**src/rtl/pattern_detect_pkg.sv**
```systemverilog
// rtl/pattern_detect_pkg.sv - shared types and helpers for the pattern detector
// Purpose: FSM state encoding, state width and fill-counter width helper.
// Ports: none (package).
package pattern_detect_pkg;

  localparam int STATE_W = 2;

  typedef enum logic [STATE_W-1:0] {
    EMPTY = 2'b00,
    FILL  = 2'b01,
    ARMED = 2'b10
  } state_t;

  // Fill counter must hold values 0..PAT_W inclusive.
  function automatic int fill_width(input int pat_w);
    return $clog2(pat_w + 1);
  endfunction

endpackage

```
**src/rtl/pd_sat_counter.sv**
```systemverilog
// rtl/pd_sat_counter.sv - saturating up-counter with clear priority
// Purpose: counts inc pulses, sticks at all-ones, clr wins over inc.
// Ports: clk, rst (async active-high), inc, clr, count[CNT_W-1:0].
module pd_sat_counter #(
  parameter int CNT_W = 8
) (
  input  logic             clk,
  input  logic             rst,
  input  logic             inc,
  input  logic             clr,
  output logic [CNT_W-1:0] count
);

  localparam logic [CNT_W-1:0] CNT_MAX = '1;

  always_ff @(posedge clk or posedge rst) begin
    if (rst) begin
      count <= '0;
    end else if (clr) begin
      count <= '0;
    end else if (inc && (count != CNT_MAX)) begin
      count <= count + CNT_W'(1);
    end
  end

endmodule

```
**src/rtl/pattern_detector_param.sv**
```systemverilog
// rtl/pattern_detector_param.sv - parametrised serial bit-pattern detector
// Purpose: matches a PAT_W-bit PATTERN (MSB first) on a valid-gated serial
//   stream, overlapping or non-overlapping, with a saturating match counter.
// Ports: clk, rst (async active-high), datain, din_valid, overlap_en,
//   clear_cnt, pattern_detected (registered pulse), match_count[CNT_W-1:0],
//   state[1:0] (debug FSM view), care_mask[PAT_W-1:0] (PATDET_MASK_EN only).
// Optional feature macro: PATDET_MASK_EN.
module pattern_detector_param
  import pattern_detect_pkg::*;
#(
  parameter int               PAT_W   = 3,
  parameter logic [PAT_W-1:0] PATTERN = 3'b101,
  parameter int               CNT_W   = 8
) (
`ifdef PATDET_MASK_EN
  input  logic [PAT_W-1:0]   care_mask,
`endif
  input  logic               clk,
  input  logic               rst,
  input  logic               datain,
  input  logic               din_valid,
  input  logic               overlap_en,
  input  logic               clear_cnt,
  output logic               pattern_detected,
  output logic [CNT_W-1:0]   match_count,
  output logic [STATE_W-1:0] state
);

  localparam int             FW   = fill_width(PAT_W);
  localparam logic [FW-1:0]  FULL = FW'(PAT_W);

  logic [PAT_W-1:0] sr;
  logic [FW-1:0]    fill;
  state_t           st;

  logic [PAT_W-1:0] sr_next;
  logic [FW-1:0]    fill_next;
  logic [PAT_W-1:0] mask;
  logic             match;

`ifdef PATDET_MASK_EN
  assign mask = care_mask;
`else
  assign mask = '1;
`endif

  // Match is judged on the post-shift contents, i.e. including this edge's bit.
  always_comb begin
    sr_next   = (sr << 1) | {{(PAT_W-1){1'b0}}, datain};
    fill_next = (fill == FULL) ? fill : fill + FW'(1);
    match     = din_valid && (fill_next == FULL) &&
                (((sr_next ^ PATTERN) & mask) == '0);
  end

  always_ff @(posedge clk or posedge rst) begin
    if (rst) begin
      sr               <= '0;
      fill             <= '0;
      st               <= EMPTY;
      pattern_detected <= 1'b0;
    end else begin
      pattern_detected <= match;
      if (din_valid) begin
        if (match && !overlap_en) begin
          // Non-overlapping: consumed bits cannot contribute to the next match.
          sr   <= '0;
          fill <= '0;
          st   <= EMPTY;
        end else begin
          sr   <= sr_next;
          fill <= fill_next;
          st   <= (fill_next == FULL) ? ARMED : FILL;
        end
      end
    end
  end

  assign state = st;

  pd_sat_counter #(
    .CNT_W (CNT_W)
  ) u_match_cnt (
    .clk   (clk),
    .rst   (rst),
    .inc   (match),
    .clr   (clear_cnt),
    .count (match_count)
  );

endmodule

```
**config.mk**
```make
export PLATFORM = asap7
export DESIGN_NAME = pattern_detector_param
export DESIGN_NICKNAME = d
export VERILOG_FILES = /design/src/rtl/pattern_detect_pkg.sv /design/src/rtl/pd_sat_counter.sv /design/src/rtl/pattern_detector_param.sv
export SDC_FILE = /design/constraint.sdc
export NUM_CORES = 1
export LEC_CHECK = 0
export BUFFER_PORTS_ARGS = -buffer_cell BUFx4_ASAP7_75t_R
export CAP_MARGIN = 20
export CORE_MARGIN = 1.2
export CORE_UTILIZATION = 28
export CORNER = TC
export CTS_BUF_LIST = BUFx16f_ASAP7_75t_R
export CTS_CLUSTER_DIAMETER = 25
export DETAILED_ROUTE_END_ITERATION = 8
export PLACE_DENSITY = 0.51
export SYNTH_ARGS = -nofsm -noshare
export SYNTH_HDL_FRONTEND = slang
export SYNTH_SLANG_ARGS = --single-unit
```
**constraint.sdc**
```tcl
# times in ps, capacitances in fF
create_clock -name clk -period 705 [get_ports clk]
set_input_delay 0 -clock clk [delete_from_list [all_inputs] [get_ports clk]]
set_output_delay 0 -clock clk [all_outputs]
set_load 5 [all_outputs]
```
==> results of run 1 <==
## cell type report
cell class                      instances  area share
Clock buffer                            3      0.0588
Clock inverter                          1     0.00267
Inverter                               18      0.0561
Multi-Input combinational cell         45       0.299
Sequential cell                        15       0.348
Tap cell                               46      0.0820
Tie cell                               15      0.0401
Timing Repair Buffer                   19       0.113
## logic make-up (layout without fill, tap and decap cells)
family,after synthesis,after routing
AOI/OAI and AO/OA,16,16
buffers and inverters,21,41
DFF,15,15
other,1,15
and+or+nand+nor,29,29
## cell usage after synthesis, drive strengths merged, types with 3 or more instances
cell / number / share of area
NOR2: 7 / 0.051
OA21: 3 / 0.026
AO21: 3 / 0.024
OR3: 5 / 0.037
INV: 18 / 0.077
OR4: 6 / 0.051
AO31: 3 / 0.059
AND3: 3 / 0.022
DFFASRHQN: 15 / 0.48
NAND2: 4 / 0.029
BUF: 3 / 0.031
## worst max-delay path, stage by stage (launching register included)
cell and delay [ps]:
DFFASRHQNx1 68, NAND2x1 13, OR4x1 78, INVx8 21, AND5x1 43, AO21x2 18
## through the flow
stage | util | setup WS, ps | instances | hold WS [ps] | total power, mW
3_3_place_gp | 0.376 | 447 | 155 | 24.0 | 0.0286
6_report | 0.407 | 444 | 162 | 1.08 | 0.0690
2_1_floorplan | - | 474 | 96 | -5.39 | 0.0264
3_5_place_dp | 0.376 | 445 | 155 | 24.1 | 0.0287
4_1_cts | 0.407 | 444 | 162 | 0.873 | 0.0695
5_1_grt | 0.407 | 435 | 162 | 1.85 | 0.0709
## registers in the layout, indices dropped and copies added (netlist names)
register,flops
u_match_cnt.count,8
fill,2
sr,2
state,2
pattern_detected,1
## what timing repair did
item                                   in CTS  in global routing
setup buffers                               0                  0
endpoints found under the hold margin       3                  0
hold buffers                                3                  0
## worst max-delay path by stage
stage                from              endpoint  slack [ps]  cells after the start
finish              sr[0]  u_match_cnt.count[1]         444                      5
global route        sr[0]  u_match_cnt.count[1]         435                      5
CTS                 sr[0]  u_match_cnt.count[1]         444                      5
detailed placement  sr[0]  u_match_cnt.count[1]         445                      5
global placement    sr[0]  u_match_cnt.count[1]         447                      5
floorplan           sr[0]  u_match_cnt.count[1]         474                      6
## power by group through the flow
stage	Combinational, mW	Sequential, mW	Clock (mW)
3_3_place_gp	0.00853	0.0201	0
4_1_cts	0.00888	0.0198	0.0407
3_5_place_dp	0.00857	0.0201	0
6_report	0.00883	0.0198	0.0404
5_1_grt	0.00929	0.0199	0.0417
2_1_floorplan	0.00646	0.0199	0
## layer usage
metal  vias up  global-route usage
M1         327                   -
M2         471              0.0803
M3          32              0.0724
M4          16              0.0136
M5           0              0.0163
M6           0                   0
M7           -                   0
==> results.py, run 1 <==
metrics = {
    "outcome": {
        "status": "finished clean",
    },
    "global_routing": {
        "grt_use_total": 0.0374,
        "grt_pass1_wl_um": 369,
        "overflow": 0,
        "grt_max_degree": 16,
        "grt_pass1_vias": 794,
    },
    "clocking": {
        "cts_max_level": 1,
        "clockBufferDepth": 2,
        "clk_pin_slew_ps": 9,
        "cts.sinks": 15,
        "cts_tree": "built",
        "root_buffer": "BUFx16f",
        "insertion_delay_ps": 36,
        "post_cts_resized": 0,
        "cts_buffers": 3,
    },
    "layout": {
        "final_cell_mix": "INVx1 (17), BUFx4 (16), DFFASRHQNx1 (15), TIEHIx1 (15), NOR2x1 (7)",
        "design_area_um2": 16.4,
        "synthToLayoutAreaGrowth_pct": 37.3,
        "antenna-diode-count": 0,
        "multi_input_area_um2": 4.90,
        "final_common_cell": "INVx1",
        "post_route_cells_drive_above_1_share": 0.302,
        "nFillCells": 227,
        "finalNetCount": 123,
        "seqCellArea_um2": 5.69,
    },
    "drt": {
        "wl_m4_um": 7,
        "ant_nets": 0,
        "m2_length_um": 99,
        "vias_per_cell": 5.22,
        "drt_iter0_drc": 8,
        "route.vias.total": 846,
        "dr_wl_m3_um": 108,
        "routedWlPerCell_um": 1.39,
        "highest-signal-layer": "M5",
        "route.detailed.drc": 0,
        "firstDrtPassIters": 2,
        "routed_wl_um": 225,
    },
    "min_path": {
        "holdPathStages": 3,
        "min_to": "u_match_cnt.count[7]",
        "min_path_type": "input port to flop",
        "hp-start": "clear_cnt",
    },
    "power_and_ir_drop": {
        "p_leak_nw": 12.2,
        "seqPwrFrac": 0.287,
        "netSwitchingFraction": 0.248,
        "power_frac_comb": 0.128,
        "pwr-share-clk": 0.585,
        "vdd_drop_max_uv": 1460,
        "p_per_area_nw_per_um2": 4220,
        "switchingPower_mw": 0.0171,
        "p_int_mw": 0.0519,
    },
    "synthesis": {
        "synth-seq-cells": 15,
        "ys_seq_area_frac": 0.477,
        "synthFlopType": "DFFASRHQNx1",
        "synth_compound_area_frac": 0.185,
        "synth_xor_area_frac": 0,
        "synth_comb_area_leader": "simple AND/OR/NAND/NOR gates",
        "synth-adder-area-share": 0,
        "syn_area_per_cell_um2": 0.145,
        "yosys.area_share.simple": 0.226,
        "netlist_instances": 82,
        "async_flop_share": 1.00,
        "syn_area_um2": 11.9,
        "yosysUniqueCellTypes": 24,
        "ys_warn_count": 1,
    },
    "setup_path": {
        "worstPathArrival_ps": 279,
        "crit_fanout": 10,
        "rrSetupSlack_ps": 444,
        "critPathRequiredTime_ps": 723,
        "rr_startpoint": "sr[0]",
        "critPathCaptureType": "flop",
        "timing.rr.end": "u_match_cnt.count[1]",
        "ff2ff_path_depth": 5,
        "worstSetupPathType": "flop to flop",
        "crit_path_start_kind": "flop",
    },
    "floorplanning": {
        "dieArea_um2": 79.6,
        "dieHeight_um": 8.92,
        "io_pins": 17,
        "dieWidth_um": 8.92,
        "coreArea_um2": 40.2,
        "initial_utilization": 0.296,
        "rows": 23,
    },
    "sta": {
        "finalCriticalPeriod_ps": 261,
        "fin_crit_sh": 0.370,
        "hold_viol_final": 0,
        "relSlewSlack": 0.598,
        "finalClockSkew_ps": 1.49,
        "setup_violations": 0,
        "maxSlewViolCount": 0,
        "worst_pin_slew_ps": 129,
        "max_freq_mhz": 3830,
        "finalSetupTns_ps": 0,
        "rsz0062_at_grt": "false",
    },
    "placed_design": {
        "portBuffers": 16,
        "postPlaceCellArea_um2": 15.1,
        "hpwl_um": 171,
        "gp_congestion": 0.474,
    },
    "run": {
        "drv_cap": 0,
    },
}
No activity file was read; power rests on OpenSTA's default activity.
==> run 2, diff against run 1 <==
==> constraint.sdc (replaced) <==
# times in ps, capacitances in fF
create_clock -name clk -period 260 [get_ports clk]
set_input_delay 0 -clock clk [delete_from_list [all_inputs] [get_ports clk]]
set_output_delay 0 -clock clk [all_outputs]
set_load 5 [all_outputs]
==> results.py, run 2 (same netlist as run 1, synthesis figures left out) <==
metrics = {
    "outcome": {
        "status": "finished clean",
    },
    "layout": {
        "design_area_um2": 16.8,
        "max_flop_register": "u_match_cnt.count",
        "antenna-diode-count": 0,
        "largest_register_ffs": 8,
        "synthToLayoutAreaGrowth_pct": 40.8,
        "final_cell_mix": "INVx1 (17), BUFx4 (16), DFFASRHQNx1 (15), TIEHIx1 (15), NOR2x1 (7)",
        "final_common_cell": "INVx1",
        "finalNetCount": 127,
        "post_route_cells_drive_above_1_share": 0.325,
    },
    "setup_path": {
        "slowest_stage": "DFFASRHQNx1",
        "ff2ff_path_depth": 6,
        "critPathCaptureType": "flop",
        "worstSetupPathType": "flop to flop",
        "critPathRequiredTime_ps": 278,
        "crit_chain": "NAND2x1 -> OR4x1 -> BUFx6f -> INVx8 -> AND5x1 -> AO21x2",
        "rr_startpoint": "sr[0]",
        "max_stage_delay_ps": 69,
        "path_depth": 6,
        "worstPathArrival_ps": 255,
        "cp_top_family": "simple AND/OR/NAND/NOR gates",
        "cp_num_buf_inv": 2,
        "cp-startpoint": "sr[0]",
        "crit_path_start_kind": "flop",
        "crit_fanout": 10,
        "critPathCapture": "u_match_cnt.count[1]",
        "timing.rr.end": "u_match_cnt.count[1]",
        "rrSetupSlack_ps": 23,
    },
    "sta": {
        "setup_violations": 0,
        "max_freq_mhz": 4220,
        "rsz0062_at_grt": "false",
        "finalClockSkew_ps": 1.71,
        "hold_viol_final": 0,
        "worst_pin_slew_ps": 130,
        "finalCriticalPeriod_ps": 237,
        "maxSlewViolCount": 0,
        "relSlewSlack": 0.594,
        "fin_crit_sh": 0.912,
        "finalSetupTns_ps": 0,
    },
    "power_and_ir_drop": {
        "p_leak_nw": 13.2,
        "p_per_area_nw_per_um2": 11200,
        "vdd_drop_max_uv": 6120,
    },
    "clocking": {
        "root_buffer": "BUFx16f",
        "postCtsSetupBuffers": 0,
        "cts_max_level": 1,
        "insertion_delay_ps": 36,
        "clockBufferDepth": 2,
        "clk_pin_slew_ps": 10,
        "cts_buffers": 3,
        "post_cts_resized": 0,
        "cts.sinks": 15,
        "cts_tree": "built",
        "cts_hold_buf": 3,
    },
    "floorplanning": {
        "dieWidth_um": 8.92,
        "dieHeight_um": 8.92,
        "dieArea_um2": 79.6,
        "io_pins": 17,
        "initial_utilization": 0.296,
        "coreArea_um2": 40.2,
        "rows": 23,
    },
    "run": {
        "drv_cap": 0,
    },
    "drt": {
        "drt_iter0_drc": 7,
        "routedWlPerCell_um": 1.32,
        "firstDrtPassIters": 2,
        "vias_per_cell": 4.95,
        "route.vias.total": 822,
        "route.detailed.drc": 0,
        "ant_nets": 0,
        "routed_wl_um": 219,
    },
    "placed_design": {
        "gp_congestion": 0.475,
        "portBuffers": 16,
        "hpwl_um": 173,
        "postPlaceCellArea_um2": 15.5,
    },
    "global_routing": {
        "grt_use_total": 0.0358,
        "grt_max_degree": 16,
        "grt_pass1_wl_um": 349,
        "grt_pass1_vias": 765,
        "overflow": 0,
    },
    "min_path": {
        "min_path_type": "input port to flop",
    },
}
run 2: worst reg2reg max path: stages, from the launching register on:
cell	delay, ps
DFFASRHQNx1	69
NAND2x1	13
OR4x1	41
BUFx6f	26
INVx8	12
AND5x1	41
AO21x2	17
run 2: layout make-up:
class                   instances  area, um2
fillers                       213       23.5
clock buffers                   3      0.962
multi-input cells              45       4.90
well taps                      46       1.34
repair buffers                 23       2.26
inverters                      18      0.919
clock inverters                 1     0.0437
flip-flops and latches         15       5.69
tie cells                      15      0.656
run 2: metrics by stage:
stage                     power [mW]   util  std cells  setup WS, ps  hold WS [ps]
after CTS                      0.189  0.417        166          22.9          1.26
after global placement        0.0782  0.386        159          25.7          24.0
after global routing           0.193  0.417        166          16.7          1.75
after floorplan               0.0715      -         96          29.4         -5.39
final                          0.188  0.417        166          22.9         0.420
after detailed placement      0.0783  0.386        159          24.6          24.3
run 2: where the power goes:
part | internal [mW] | switching [mW]
clock network | 0.0804 | 0.0292
registers | 0.0506 | 0.00314
logic | 0.0104 | 0.0142
total | 0.141 | 0.0465
run 2: how the worst min path moves through the flow:
stage,slack [ps],depth (start not counted),start,to
final,0.4,3,clear_cnt,u_match_cnt.count[7]
after global routing,2,3,clear_cnt,u_match_cnt.count[7]
after CTS,1,3,clear_cnt,u_match_cnt.count[7]
after detailed placement,24,2,clear_cnt,u_match_cnt.count[7]
after global placement,24,2,clear_cnt,u_match_cnt.count[7]
after floorplan,-5,1,clear_cnt,u_match_cnt.count[7]
run 2: per-layer routing:
metal	share of wire	track usage	up-vias	wire [um]
M1	-	-	335	-
M2	0.43	0.0781	444	94
M3	0.46	0.0680	27	100
M4	0.046	0.0130	16	10
M5	0.059	0.0163	0	13
M6	0	0	0	0
M7	0	0	-	0
==> run 3, diff against run 2 <==
--- a/config.mk
+++ b/config.mk
@@ -5,15 +5,16 @@
 export SDC_FILE = /design/constraint.sdc
 export NUM_CORES = 1
 export LEC_CHECK = 0
+export ABC_AREA = 1
 export BUFFER_PORTS_ARGS = -buffer_cell BUFx4_ASAP7_75t_R
-export CAP_MARGIN = 20
-export CORE_MARGIN = 1.2
+export CAP_MARGIN = 10
+export CORE_MARGIN = 1.5
 export CORE_UTILIZATION = 28
 export CORNER = TC
 export CTS_BUF_LIST = BUFx16f_ASAP7_75t_R
 export CTS_CLUSTER_DIAMETER = 25
 export DETAILED_ROUTE_END_ITERATION = 8
-export PLACE_DENSITY = 0.51
+export PLACE_DENSITY = 0.5
 export SYNTH_ARGS = -nofsm -noshare
 export SYNTH_HDL_FRONTEND = slang
 export SYNTH_SLANG_ARGS = --single-unit
==> results.py, run 3 <==
metrics = {
    "sta": {
        "max_freq_mhz": 4390,
        "finalSetupTns_ps": 0,
        "maxSlewViolCount": 0,
        "fin_crit_sh": 0.876,
        "setup_ws_ps": 32.1,
        "hold_viol_final": 0,
        "setup_violations": 0,
        "worst_pin_slew_ps": 136,
        "finalClockSkew_ps": 1.98,
        "rsz0062_at_grt": "false",
        "finalCriticalPeriod_ps": 228,
        "relSlewSlack": 0.575,
    },
    "min_path": {
        "holdPathStages": 3,
        "min_path_type": "input port to flop",
        "hp-start": "overlap_en",
        "min_to": "fill[0]",
    },
    "outcome": {
        "status": "finished clean",
    },
    "synthesis": {
        "ys_seq_area_frac": 0.404,
        "synthTopCellsByArea": "DFFASRHQNx1 (40%), AOI21x1 (8.3%), NAND2x1 (8.1%), NOR2x2 (6.2%), INVx1 (5.6%)",
        "synth_top_area_share": 0.404,
        "synthFlopType": "DFFASRHQNx1",
        "synth-seq-cells": 15,
        "ys_warn_count": 1,
        "syn_area_um2": 14.1,
        "synth_common_cells": "INVx1 (18), DFFASRHQNx1 (15), NAND2x1 (13), AOI21x1 (10), NOR2x1 (7)",
        "synth_area_leader_cell": "DFFASRHQNx1",
        "synth_most_common_cell": "INVx1",
        "syn_area_per_cell_um2": 0.142,
        "async_flop_share": 1.00,
        "netlist_instances": 99,
        "yosysUniqueCellTypes": 23,
    },
    "layout": {
        "max_flop_register": "u_match_cnt.count",
        "final_cell_mix": "INVx1 (18), BUFx4 (16), DFFASRHQNx1 (15), TIEHIx1 (15), NAND2x1 (13)",
        "antenna-diode-count": 0,
        "final_common_cell": "INVx1",
        "finalNetCount": 142,
        "largest_register_ffs": 8,
        "design_area_um2": 18.9,
        "synthToLayoutAreaGrowth_pct": 34.0,
        "post_route_cells_drive_above_1_share": 0.311,
    },
    "setup_path": {
        "crit_path_start_kind": "flop",
        "rr_startpoint": "u_match_cnt.count[0]",
        "worstSetupPathType": "flop to flop",
        "timing.rr.end": "u_match_cnt.count[6]",
        "ff2ff_path_depth": 6,
        "crit_fanout": 6,
        "critPathCaptureType": "flop",
        "rrSetupSlack_ps": 32,
        "critPathRequiredTime_ps": 277,
        "worstPathArrival_ps": 245,
    },
    "clocking": {
        "insertion_delay_ps": 37,
        "root_buffer": "BUFx16f",
        "cts_tree": "built",
        "postCtsSetupBuffers": 0,
        "cts_buffers": 3,
        "post_cts_resized": 0,
        "cts_max_level": 1,
        "cts_hold_buf": 4,
        "clockBufferDepth": 2,
        "clk_pin_slew_ps": 10,
        "cts.sinks": 15,
    },
    "placed_design": {
        "postPlaceCellArea_um2": 17.6,
        "gp_congestion": 0.477,
        "dp_slack_ps": 27.8,
        "hpwl_um": 203,
        "portBuffers": 16,
    },
    "drt": {
        "route.vias.total": 909,
        "routedWlPerCell_um": 1.38,
        "firstDrtPassIters": 2,
        "drt_iter0_drc": 8,
        "ant_nets": 0,
        "routed_wl_um": 255,
        "route.detailed.drc": 0,
        "vias_per_cell": 4.91,
    },
    "floorplanning": {
        "dieHeight_um": 10.1,
        "dieWidth_um": 10.1,
        "io_pins": 17,
        "rows": 25,
        "coreArea_um2": 47.7,
        "initial_utilization": 0.295,
        "dieArea_um2": 102,
    },
    "global_routing": {
        "grt_pass1_vias": 851,
        "grt_use_total": 0.0330,
        "grt_pass1_wl_um": 407,
        "grt_max_degree": 16,
        "overflow": 0,
    },
    "power_and_ir_drop": {
        "p_per_area_nw_per_um2": 10700,
        "p_leak_nw": 13.7,
        "vdd_drop_max_uv": 4700,
        "finalPower_mw": 0.203,
    },
    "run": {
        "drv_cap": 0,
    },
}
run 3: cell types whose count changed after synthesis, sizes merged, moves of 5 or more:
| cell | delta |
|---|---|
| NAND2 | +10 |
| AOI21 | +8 |
| NOR2 | +6 |
| OR4 | -6 |
| OAI21 | +5 |
| OR3 | -5 |
run 3: layer usage:
layer / routed length, um / GRT usage / vias up / share of wire
M5: 9 / 0.0154 / 0 / 0.035
M1: - / - / 362 / -
M3: 127 / 0.0610 / 29 / 0.50
M7: 0 / 0 / - / 0
M2: 105 / 0.0720 / 505 / 0.41
M6: 0 / 0 / 0 / 0
M4: 13 / 0.0137 / 13 / 0.051
run 3: report_power, final:
group / internal (mW) / total (mW) / switching [mW]
sequential: 0.0526 / 0.0568 / 0.00415
combinational: 0.0132 / 0.0337 / 0.0205
clock: 0.0807 / 0.112 / 0.0313
run 3: how the worst max path moves through the flow:
stage,start,to
after floorplan,u_match_cnt.count[0],u_match_cnt.count[1]
after global placement,u_match_cnt.count[0],u_match_cnt.count[2]
after detailed placement,u_match_cnt.count[0],u_match_cnt.count[1]
after CTS,fill[1],state[1]
after global routing,fill[1],state[1]
final,u_match_cnt.count[0],u_match_cnt.count[6]
run 3: critical path, stage by stage, from the launching register on:
cell	delay [ps]
DFFASRHQNx1	76
NOR2x2	31
NAND2x2	23
NOR2x2	26
OAI21x1	24
NAND2x1	13
NAND2x1	13
run 3: per-stage QoR:
| stage | hold slack [ps] | util | instances |
|---|---|---|---|
| after global placement | 26.9 | 0.368 | 177 |
| after floorplan | 4.95 | - | 113 |
| after detailed placement | 27.3 | 0.368 | 177 |
| after CTS | 0.0502 | 0.395 | 185 |
| after global routing | 1.69 | 0.395 | 185 |
| final | 0.837 | 0.395 | 185 |
run 3: cells by family (layout without fill, tap and decap cells):
logic type / count (synthesis) / after routing / share of synthesized area
compound gates: 24 / 24 / 0.203
xor+xnor: 3 / 3 / 0.0342
buf+inv: 21 / 43 / 0.0766
flops: 15 / 15 / 0.404
other cells: 1 / 15 / 0.00311
simple gates: 35 / 35 / 0.280
run 3: layout make-up:
cell class	count	area, um2
Timing Repair Buffer	20	1.92
Clock buffer	3	0.962
Tap cell	50	1.46
Sequential cell	15	5.69
Clock inverter	1	0.0583
Inverter	19	0.846
Multi-Input combinational cell	62	7.28
Tie cell	15	0.656
Fill cell	246	28.9
